File: config.mk
export PLATFORM = ihp-sg13g2
export DESIGN_NAME = outbuf_cntl_flat
export DESIGN_NICKNAME = d
export VERILOG_FILES = /design/src/rtl/outbuf_cntl_pkg.sv /design/src/rtl/outbuf_cntl_if.sv /design/src/rtl/outbuf_line_pingpong.sv /design/src/rtl/outbuf_cntl.sv /design/src/flat_wrapper.sv
export SDC_FILE = /design/constraint.sdc
export NUM_CORES = 1
export LEC_CHECK = 0
export BUFFER_PORTS_ARGS = -buffer_cell sg13g2_buf_2
export CELL_PAD_IN_SITES_DETAIL_PLACEMENT = 1
export CELL_PAD_IN_SITES_GLOBAL_PLACEMENT = 1
export CORE_MARGIN = 20
export CORE_UTILIZATION = 47
export CTS_BUF_LIST = sg13g2_buf_16
export DETAILED_ROUTE_END_ITERATION = 10
export PLACE_DENSITY_LB_ADDON = 0.3
export REMOVE_ABC_BUFFERS = 1
export SETUP_SLACK_MARGIN = 0.05
export SLEW_MARGIN = 20
export SYNTH_ARGS = -nofsm -noshare
export SYNTH_HDL_FRONTEND = slang
export SYNTH_SLANG_ARGS = --single-unit
File: constraint.sdc
create_clock -name clk -period 1.7 [get_ports clk]
set_clock_uncertainty 0.05 [all_clocks]
set_input_delay 0.17 -clock clk [delete_from_list [all_inputs] [get_ports clk]]
set_output_delay 0.17 -clock clk [all_outputs]
set_load 0.1 [all_outputs]
File: src/rtl/outbuf_cntl_pkg.sv
// outbuf_cntl_pkg: shared widths and FSM state type for the output buffer controller
package outbuf_cntl_pkg;
    localparam int PACKET_LENGTH = 8;
    localparam int W = 4;
    localparam int BEATS_PER_LINE = 4;
    localparam int OUTBUF_MEM_ADDR_W = 8;
    localparam int BEAT_W = W * PACKET_LENGTH;
    localparam int OUTBUF_MEM_DATA_W = BEATS_PER_LINE * BEAT_W;
    localparam int CNT_W = $clog2(BEATS_PER_LINE);
    typedef enum logic [1:0] {IDLE, RUN, DRAIN, DONE} outbuf_state_t;
endpackage

File: src/rtl/outbuf_cntl_if.sv
// outbuf_cntl_if: controller, engine and memory-write signals of the output buffer controller
interface outbuf_cntl_if;
    import outbuf_cntl_pkg::*;
    logic                          eng_rstn;
    logic                          cntrl_outbuf_start;
    logic [OUTBUF_MEM_ADDR_W-1:0]  cntrl_outbuf_base_addr;
    logic [BEAT_W-1:0]             eng_outbuf_din;
    logic                          eng_outbuf_din_val;
    logic                          eng_outbuf_last;
    logic                          outbuf_eng_ready;
    logic                          outbuf_mem_wr_req;
    logic [OUTBUF_MEM_ADDR_W-1:0]  outbuf_mem_wr_addr;
    logic [OUTBUF_MEM_DATA_W-1:0]  outbuf_mem_wr_data;
    logic                          outbuf_mem_wr_ack;
    logic [OUTBUF_MEM_ADDR_W:0]    outbuf_cntl_lines_written;
    logic                          outbuf_cntl_done;
    modport slave (
        input  eng_rstn, cntrl_outbuf_start, cntrl_outbuf_base_addr, eng_outbuf_din,
               eng_outbuf_din_val, eng_outbuf_last, outbuf_mem_wr_ack,
        output outbuf_eng_ready, outbuf_mem_wr_req, outbuf_mem_wr_addr, outbuf_mem_wr_data,
               outbuf_cntl_lines_written, outbuf_cntl_done
    );
    modport master (
        output eng_rstn, cntrl_outbuf_start, cntrl_outbuf_base_addr, eng_outbuf_din,
               eng_outbuf_din_val, eng_outbuf_last, outbuf_mem_wr_ack,
        input  outbuf_eng_ready, outbuf_mem_wr_req, outbuf_mem_wr_addr, outbuf_mem_wr_data,
               outbuf_cntl_lines_written, outbuf_cntl_done
    );
endinterface

File: src/rtl/outbuf_line_pingpong.sv
// outbuf_line_pingpong: two-entry line buffer; beats fill one line while the other drains
module outbuf_line_pingpong
    import outbuf_cntl_pkg::*;
(
    input  logic                         clk,
    input  logic                         rstn,
    input  logic                         clear,
    input  logic [BEAT_W-1:0]            beat,
    input  logic                         val,
    input  logic                         last,
    output logic [OUTBUF_MEM_DATA_W-1:0] line,
    output logic                         full,
    output logic                         fill_full,
    output logic                         empty,
    input  logic                         free
);
    logic [OUTBUF_MEM_DATA_W-1:0] lines [2];
    logic [1:0]                   full_q;
    logic                         fill_ptr, drain_ptr;
    logic [CNT_W-1:0]             beat_cnt;
    logic                         line_done;
    assign line_done = val & (last | beat_cnt == CNT_W'(BEATS_PER_LINE - 1));
    // val only arrives for a non-full fill line and free only for a full drain line,
    // so both updates always target different entries
    always_ff @(posedge clk or negedge rstn) begin
        if (!rstn) begin
            lines <= '{default: '0};
            full_q <= '0;
            fill_ptr <= 1'b0;
            drain_ptr <= 1'b0;
            beat_cnt <= '0;
        end else if (clear) begin
            lines <= '{default: '0};
            full_q <= '0;
            fill_ptr <= 1'b0;
            drain_ptr <= 1'b0;
            beat_cnt <= '0;
        end else begin
            if (val) begin
                lines[fill_ptr][beat_cnt*BEAT_W +: BEAT_W] <= beat;
                beat_cnt <= line_done ? '0 : beat_cnt + 1'b1;
            end
            if (line_done) begin
                full_q[fill_ptr] <= 1'b1;
                fill_ptr <= ~fill_ptr;
            end
            if (free) begin
                full_q[drain_ptr] <= 1'b0;
                lines[drain_ptr] <= '0;
                drain_ptr <= ~drain_ptr;
            end
        end
    end
    assign line = lines[drain_ptr];
    assign full = full_q[drain_ptr];
    assign fill_full = full_q[fill_ptr];
    assign empty = ~|full_q;
endmodule

File: src/rtl/outbuf_cntl.sv
// outbuf_cntl: packs engine beats into lines and writes them to consecutive output memory addresses
module outbuf_cntl
    import outbuf_cntl_pkg::*;
(
    input  logic          clk,
    input  logic          rstn,
    outbuf_cntl_if.slave  bus
);
    outbuf_state_t                state, next_state;
    logic [OUTBUF_MEM_ADDR_W-1:0] wr_ptr;
    logic [OUTBUF_MEM_ADDR_W:0]   lines_written;
    logic                         clear, accept, free, drain_full, fill_full, empty;
    assign clear = ~bus.eng_rstn;
    assign accept = bus.eng_outbuf_din_val & bus.outbuf_eng_ready;
    assign free = drain_full & bus.outbuf_mem_wr_ack;
    outbuf_line_pingpong u_pp (
        .clk(clk), .rstn(rstn), .clear(clear),
        .beat(bus.eng_outbuf_din), .val(accept), .last(bus.eng_outbuf_last),
        .line(bus.outbuf_mem_wr_data), .full(drain_full), .fill_full(fill_full),
        .empty(empty), .free(free)
    );
    always_ff @(posedge clk or negedge rstn) begin
        if (!rstn)
            state <= IDLE;
        else
            state <= clear ? IDLE : next_state;
    end
    always_comb begin
        next_state = state == IDLE  ? (bus.cntrl_outbuf_start ? RUN : IDLE) :
                     state == RUN   ? (accept & bus.eng_outbuf_last ? DRAIN : RUN) :
                     state == DRAIN ? (empty ? DONE : DRAIN) : IDLE;
    end
    always_comb begin
        bus.outbuf_eng_ready = state == RUN & ~fill_full;
        bus.outbuf_cntl_done = state == DONE;
    end
    always_ff @(posedge clk or negedge rstn) begin
        if (!rstn) begin
            wr_ptr <= '0;
            lines_written <= '0;
        end else if (clear) begin
            wr_ptr <= '0;
            lines_written <= '0;
        end else if (state == IDLE && bus.cntrl_outbuf_start) begin
            wr_ptr <= bus.cntrl_outbuf_base_addr;
            lines_written <= '0;
        end else if (free) begin
            wr_ptr <= wr_ptr + 1'b1;
            lines_written <= lines_written + 1'b1;
        end
    end
    assign bus.outbuf_mem_wr_req = drain_full;
    assign bus.outbuf_mem_wr_addr = wr_ptr;
    assign bus.outbuf_cntl_lines_written = lines_written;
endmodule

File: src/flat_wrapper.sv
// flat-port wrapper written by rule: the top's interface ports become plain ports
module outbuf_cntl_flat import outbuf_cntl_pkg::*;
  (clk, rstn, bus_eng_rstn, bus_cntrl_outbuf_start, bus_cntrl_outbuf_base_addr, bus_eng_outbuf_din, bus_eng_outbuf_din_val, bus_eng_outbuf_last, bus_outbuf_mem_wr_ack, bus_outbuf_eng_ready, bus_outbuf_mem_wr_req, bus_outbuf_mem_wr_addr, bus_outbuf_mem_wr_data, bus_outbuf_cntl_lines_written, bus_outbuf_cntl_done);
  outbuf_cntl_if bus_i ();
  input  logic clk;
  input  logic rstn;
  input wire logic [$bits(bus_i.eng_rstn)-1:0] bus_eng_rstn;
  input wire logic [$bits(bus_i.cntrl_outbuf_start)-1:0] bus_cntrl_outbuf_start;
  input wire logic [$bits(bus_i.cntrl_outbuf_base_addr)-1:0] bus_cntrl_outbuf_base_addr;
  input wire logic [$bits(bus_i.eng_outbuf_din)-1:0] bus_eng_outbuf_din;
  input wire logic [$bits(bus_i.eng_outbuf_din_val)-1:0] bus_eng_outbuf_din_val;
  input wire logic [$bits(bus_i.eng_outbuf_last)-1:0] bus_eng_outbuf_last;
  input wire logic [$bits(bus_i.outbuf_mem_wr_ack)-1:0] bus_outbuf_mem_wr_ack;
  output wire logic [$bits(bus_i.outbuf_eng_ready)-1:0] bus_outbuf_eng_ready;
  output wire logic [$bits(bus_i.outbuf_mem_wr_req)-1:0] bus_outbuf_mem_wr_req;
  output wire logic [$bits(bus_i.outbuf_mem_wr_addr)-1:0] bus_outbuf_mem_wr_addr;
  output wire logic [$bits(bus_i.outbuf_mem_wr_data)-1:0] bus_outbuf_mem_wr_data;
  output wire logic [$bits(bus_i.outbuf_cntl_lines_written)-1:0] bus_outbuf_cntl_lines_written;
  output wire logic [$bits(bus_i.outbuf_cntl_done)-1:0] bus_outbuf_cntl_done;
  assign bus_i.eng_rstn = bus_eng_rstn;
  assign bus_i.cntrl_outbuf_start = bus_cntrl_outbuf_start;
  assign bus_i.cntrl_outbuf_base_addr = bus_cntrl_outbuf_base_addr;
  assign bus_i.eng_outbuf_din = bus_eng_outbuf_din;
  assign bus_i.eng_outbuf_din_val = bus_eng_outbuf_din_val;
  assign bus_i.eng_outbuf_last = bus_eng_outbuf_last;
  assign bus_i.outbuf_mem_wr_ack = bus_outbuf_mem_wr_ack;
  assign bus_outbuf_eng_ready = bus_i.outbuf_eng_ready;
  assign bus_outbuf_mem_wr_req = bus_i.outbuf_mem_wr_req;
  assign bus_outbuf_mem_wr_addr = bus_i.outbuf_mem_wr_addr;
  assign bus_outbuf_mem_wr_data = bus_i.outbuf_mem_wr_data;
  assign bus_outbuf_cntl_lines_written = bus_i.outbuf_cntl_lines_written;
  assign bus_outbuf_cntl_done = bus_i.outbuf_cntl_done;
  outbuf_cntl u_core (.clk(clk), .rstn(rstn), .bus(bus_i));
endmodule
# After elaboration in Yosys (flattened, before gate mapping)
# Cells that the tools add are included.
[classes]
bitwise_logic = 16
reduce_logical = 7
n_eq_ne = 8
order_cmp = 8
shifts = 2
add_sub_neg = 4
n_mux = 44
[ops]
columns = ["op", "count"]
rows = [
  ["$mux W256", 4],
  ["$mux W128", 5],
  ["$and A256 B256 Y256", 1],
  ["$bwmux W256", 1],
  ["$demux W128 S1", 2],
  ["$not A256 Y256", 1],
  ["$shift A32 B34 Y128 const A", 1],
  ["$shiftx A32 B34 Y128", 1],
  ["$neg A7 Y34", 1],
  ["$mux W9", 3],
  ["$mux W2", 12],
  ["$mux W8", 3],
  ["$mux W1", 12],
  ["$add A9 B1 Y9 const B", 1],
  ["$add A8 B1 Y8 const B", 1],
  ["$eq A2 B2 Y1 const B", 3],
  ["$ne A2 B1 Y1 const B", 3],
  ["$and A1 B1 Y1", 5],
  ["$logic_and A1 B1 Y1", 5],
  ["$ge A2 B2 Y1 const B", 2],
  ["$lt A1 B2 Y1 const B", 2],
  ["$lt A2 B1 Y1 const B", 2],
  ["$not A1 Y2", 2],
  ["$ne A3 B1 Y1 const B", 1],
  ["11 further kinds", 15],
]
[totals]
input_bits = 47
word_cells = 98
register_bits = 281
output_inout_bits = 148

# Longest topological paths before layout
[logic_depth]
ltp_word = 11
depth_mapped = 9
ltp_nobuf = 4

# Cells and area by module
# A second synthesis with hierarchy kept.
[unflattened]
cells_unflattened = 1496
hier_area_um2 = 27109.0
[modules_own_cells]
columns = ["module", "cells_each", "instances", "seq_area_each_um2", "area_each_um2"]
rows = [
  ["outbuf_line_pingpong", 1389, 1, 12835.1, 25292.7],
  ["outbuf_cntl", 107, 1, 930.8, 1816.2],
]

# Least setup slack after synthesis
# No wires, ideal clock.
[synth_path]
kind = "register -> output"
startpoint = "reg u_core.u_pp.fill_ptr"
endpoint = "out bus_outbuf_eng_ready"
n_path_buf = 2
arrival_time_ns = 1.442
path_stages_with_launch = 5
slack_ns = 0.038
t_required_ns = 1.480
cell_sequence = "dfrbpq_1 -> buf_2 -> mux2_1 -> buf_1 -> nor3_1"
[synth_between]
elab_chain_cells = 4
[synth_lines]
columns = ["element", "line", "text"]
rows = [
  ["start, declared", "outbuf_line_pingpong.sv:19", "logic fill_ptr, drain_ptr;"],
  ["start signal, assigned", "outbuf_line_pingpong.sv:45", "fill_ptr <= ~fill_ptr;"],
  ["$mux W1 (not written as such) (2 in series)", "outbuf_line_pingpong.sv:56", "assign fill_full = full_q[fill_ptr];"],
  ["$not A1 Y1", "outbuf_cntl.sv:34", "bus.outbuf_eng_ready = state == RUN & ~fill_full;"],
  ["$and A1 B1 Y1", "outbuf_cntl.sv:34", ""],
  ["end, declared", "flat_wrapper.sv:14", "output wire logic [$bits(bus_i.outbuf_eng_ready)-1:0] bus_outbuf_eng_ready;"],
]
# No other way between the ends. The select of a mux whose other input is x is not followed.

# Worst setup path in the final report
[layout_path]
startpoint = "reg u_core.state[1]"
endpoint = "reg u_core.u_pp.lines[64] in the netlist's numbering"
[layout_between]
elab_chain_cells = 8
[layout_lines]
columns = ["element", "line", "text"]
rows = [
  ["start, declared", "outbuf_cntl.sv:9", "outbuf_state_t state, next_state;"],
  ["start signal, assigned", "outbuf_cntl.sv:26", "state <= clear ? IDLE : next_state;"],
  ["$eq A2 B1 Y1 (*)", "outbuf_cntl.sv:34", ""],
  ["$and A1 B1 Y1 (*)", "outbuf_cntl.sv:34", ""],
  ["$and A1 B1 Y1 (*)", "outbuf_cntl.sv:14", "assign accept = bus.eng_outbuf_din_val & bus.outbuf_eng_ready;"],
  ["$mux W256 (*)", "outbuf_line_pingpong.sv:39", "if (val) begin"],
  ["$mux W256 (*)", "outbuf_line_pingpong.sv:32", "end else if (clear) begin"],
  ["$and A256 B256 Y256 (no line)", "n/a", ""],
  ["$mux W256 (*)", "outbuf_line_pingpong.sv:47", "if (free) begin"],
  ["$mux W256 (*)", "outbuf_line_pingpong.sv:32", ""],
  ["end signal, assigned by index", "outbuf_line_pingpong.sv:40", "lines[fill_ptr][beat_cnt*BEAT_W +: BEAT_W] <= beat;"],
  ["end, declared", "outbuf_line_pingpong.sv:17", "logic [OUTBUF_MEM_DATA_W-1:0] lines [2];"],
]
# Mark *: on every way between the ends. The rest lies on a longest branch, timed or not. The select of a mux whose other input is x is not followed.
# A chain may end at the register's enable or synchronous reset.

==> results.cfg <==
[worst_setup_path]
critPathBufInv = 4
worstPathMaxFanout = 8
reg2reg_slack_ns = 0.13
cpLargestDelayFamily = buffers and inverters
r2r_start = u_core.state[1]
crit_path_top_delay_cell = or3_1
crit_type = flip-flop to flip-flop
endpoint_kind = flip-flop
r2r_cells = 8
cp-start-kind = flip-flop
worst-path-stages = 8
reg2reg_to = u_core.u_pp.lines[64]
critPathRequiredTime_ns = 1.77
slowest_delay_ns = 0.26
path_common_cell = buf_4
cp_data_arrival_time_ns = 1.64
path_cells = nand3b_1, buf_4, buf_1, or3_1, buf_4, buf_2, nand2_1, a21oi_1

[cts]
cts_hold_buf = 0
clockRootBuffer = buf_16
cts_buffers = 45
clk_pin_slew_ns = 0.02
cts_tree = built
clk-insertion-delay-late_ns = 0.26
cts.sinks = 281
clockBufferDepth = 3
htreeDepth = 3

[yosys]
yosysWarnings = 1
yosys-top-cells-area = dfrbpq_1 (54%), nand2_1 (13%), mux2_1 (9.2%)
synthTopCellsByCount = nand2_1 (460), dfrbpq_1 (281), a21oi_1 (213)
avgSynthCellArea_sq_um = 17.6
yosys_most_used_dff = dfrbpq_1
yosysSeqAreaShare_pct = 53.7
synth_seq_cells = 281
synth_area_leader_cell = dfrbpq_1
yosys.area.top_type_share_pct = 53.7
synth.most_common_cell = nand2_1
synthCells = 1457
synth.cell_area_sq_mm = 0.0256
synth_cell_type_count = 30

[power]
irDropWorstVdd_uv = 23000
power.internal_mw = 13.6
power_switching_mw = 2.83
switching_share_pct = 17.2
p_comb_share_pct = 5.9
p_per_area_mw_per_mm2 = 508
power_frac_clock_pct = 38.9
p_leak_nw = 1440
seq_power_share_pct = 55.2

[global_route]
grt_pass1_wl_microns = 99100
antenna_found_initial = 0
grt_pass1_vias = 12300
grt_util_all_layers_pct = 11.5
grt_start_max_net_pins = 9
globalRoute.totalOverflow = 0

[sta]
fin_crit_sh_pct = 92.1
slew_headroom_pct = 87.6
setup_viol = 0
worst_slack_ns = 0.134
hold_violations = 0
drv_fanout = 0
tightest_slew_ns = 0.312
max_freq_mhz = 639
rsz0062_at_grt = false
period_needed_ns = 1.57
drv_slew = 0
worst_hold_slack_ns = 0.0655

[place]
place_inst = 1729
pre_cts_ws_ns = 0.0706
placed_area_sq_mm = 0.0299
gp_congestion = 0.533
io_buffers = 194
hpwl_microns = 49500

[cells_and_area]
syn_to_final_growth_pct = 26.3
antennaDiodeCount = 0
final_cells = 1783
drive_above_1_share_pct = 25.4
fin_util_pct = 60.2
multi_input_area_sq_mm = 0.0102
stdcell_area_sq_mm = 0.0324
seqCellArea_sq_mm = 0.0138
n_fill_cell = 3273
nNetsFinal = 1826

[floorplanning]
die_height_microns = 274
initial_core_util_pct = 47.7
die_area_sq_mm = 0.0749
pin_count = 195
die_x_microns = 274
design.core.area_sq_mm = 0.0538
taps = 0
rows = 61

[detailed_routing]
drtIter0Drc = 615
dr.pass1.iters = 4
routedWlPerCell_microns = 37.1
ant_nets = 0
drcViolationCount = 0
viasPerCell = 6.51
drt_wl_total_microns = 66200
vias = 11600

[hold_path]
hp-class = input port to flip-flop
min_from = bus_cntrl_outbuf_base_addr[2]
min_to = u_core.bus.outbuf_mem_wr_addr[2]
holdPathStages = 3

[outcome]
status = complete, no violations

[run]
cap_violations = 0
==> worst max path at each step <==
stage / slack, ns / startpoint / endpoint
5_1_grt: 0.05 / u_core.state[1] / u_core.u_pp.lines[117]
4_1_cts: 0.02 / u_core.u_pp.drain_ptr / bus_outbuf_mem_wr_data[80]
3_5_place_dp: 0.07 / u_core.state[1] / u_core.u_pp.lines[203]
3_3_place_gp: 0.15 / u_core.state[1] / u_core.u_pp.lines[203]
2_1_floorplan: -4.48 / u_core.u_pp.drain_ptr / u_core.u_pp.full_q[0]
6_report: 0.13 / u_core.state[1] / u_core.u_pp.lines[64]
==> placed cells by master, fill, tap and decap left out, drive strengths merged <==
| cell | count |
|---|---|
| or3 | 8 |
| nand3 | 9 |
| xor2 | 16 |
| a22oi | 1 |
| inv | 6 |
| buf | 477 |
| and2 | 4 |
| and4 | 3 |
| or2 | 2 |
| nor2 | 14 |
| o21ai | 11 |
| dfrbpq | 281 |
| mux2 | 130 |
| nand3b | 1 |
| nand4 | 5 |
| nor3 | 8 |
| nand2 | 520 |
| nor4 | 4 |
| a21oi | 273 |
| or4 | 2 |
| xnor2 | 1 |
| nand2b | 7 |
==> kinds of logic (layout without fill, tap and decap cells) <==
| family | after synthesis | after routing | synth area share [%] |
|---|---|---|---|
| muxes | 130 | 130 | 9.20 |
| xor gates and xnor gates | 17 | 17 | 0.962 |
| buffers and inverters | 157 | 483 | 6.42 |
| DFF | 281 | 281 | 53.7 |
| AOI/OAI and AO/OA | 285 | 285 | 11.4 |
| and+or+nand+nor | 587 | 587 | 18.4 |
==> worst register-to-register path, stage delays in order, from the launching register on <==
cell	delay, ns
dfrbpq_1	0.24
nand3b_1	0.11
buf_4	0.10
buf_1	0.17
or3_1	0.26
buf_4	0.18
buf_2	0.13
nand2_1	0.09
a21oi_1	0.11
==> state kept, by name, summed over array words and instances (netlist names) <==
signal / count
u_core.u_pp.lines: 256
u_core.bus.outbuf_cntl_lines_written: 9
u_core.bus.outbuf_mem_wr_addr: 8
u_core.state: 2
u_core.u_pp.beat_cnt: 2
u_core.u_pp.full_q: 2
u_core.u_pp.drain_ptr: 1
u_core.u_pp.fill_ptr: 1
==> power by group through the flow <==
stage	logic (mW)	registers [mW]	clock network, mW
CTS	0.966	9.08	6.38
finish	0.967	9.08	6.40
global placement	0.939	9.15	0
detailed placement	0.956	9.15	0
floorplan	0.444	9.23	0
global route	1.03	9.08	6.63
==> layer usage <==
layer	vias to the layer above	wire [microns]	GRT usage [%]	share of wire (%)
Metal3	234	29700	18.4	45
Metal2	5691	34900	28.6	53
Metal5	-	0	0	0
Metal4	0	1610	0.116	2.4
Metal1	5682	-	-	-
==> what timing repair did <==
item | in CTS | in global routing
gates resized for setup | 16 | 13
setup buffers | 0 | 3
cloned | 0 | 0
setup endpoints to repair | 32 | 101
pin swaps | 0 | 1
==> stage by stage <==
stage / power (mW) / setup TNS (ns)
6_report: 16.5 / 0
5_1_grt: 16.7 / 0
4_1_cts: 16.4 / 0
3_5_place_dp: 10.1 / 0
3_3_place_gp: 10.1 / 0
2_1_floorplan: 9.67 / -1084.28
==> area by class of cell <==
type / instances / share of cell area (%)
clock inverters: 1 / 0.0168
repair buffers: 427 / 18.8
multi-input cells: 1019 / 31.6
inverters: 5 / 0.0840
clock buffers: 50 / 7.00
flip-flops and latches: 281 / 42.5
(Power assumes the default switching activity.)
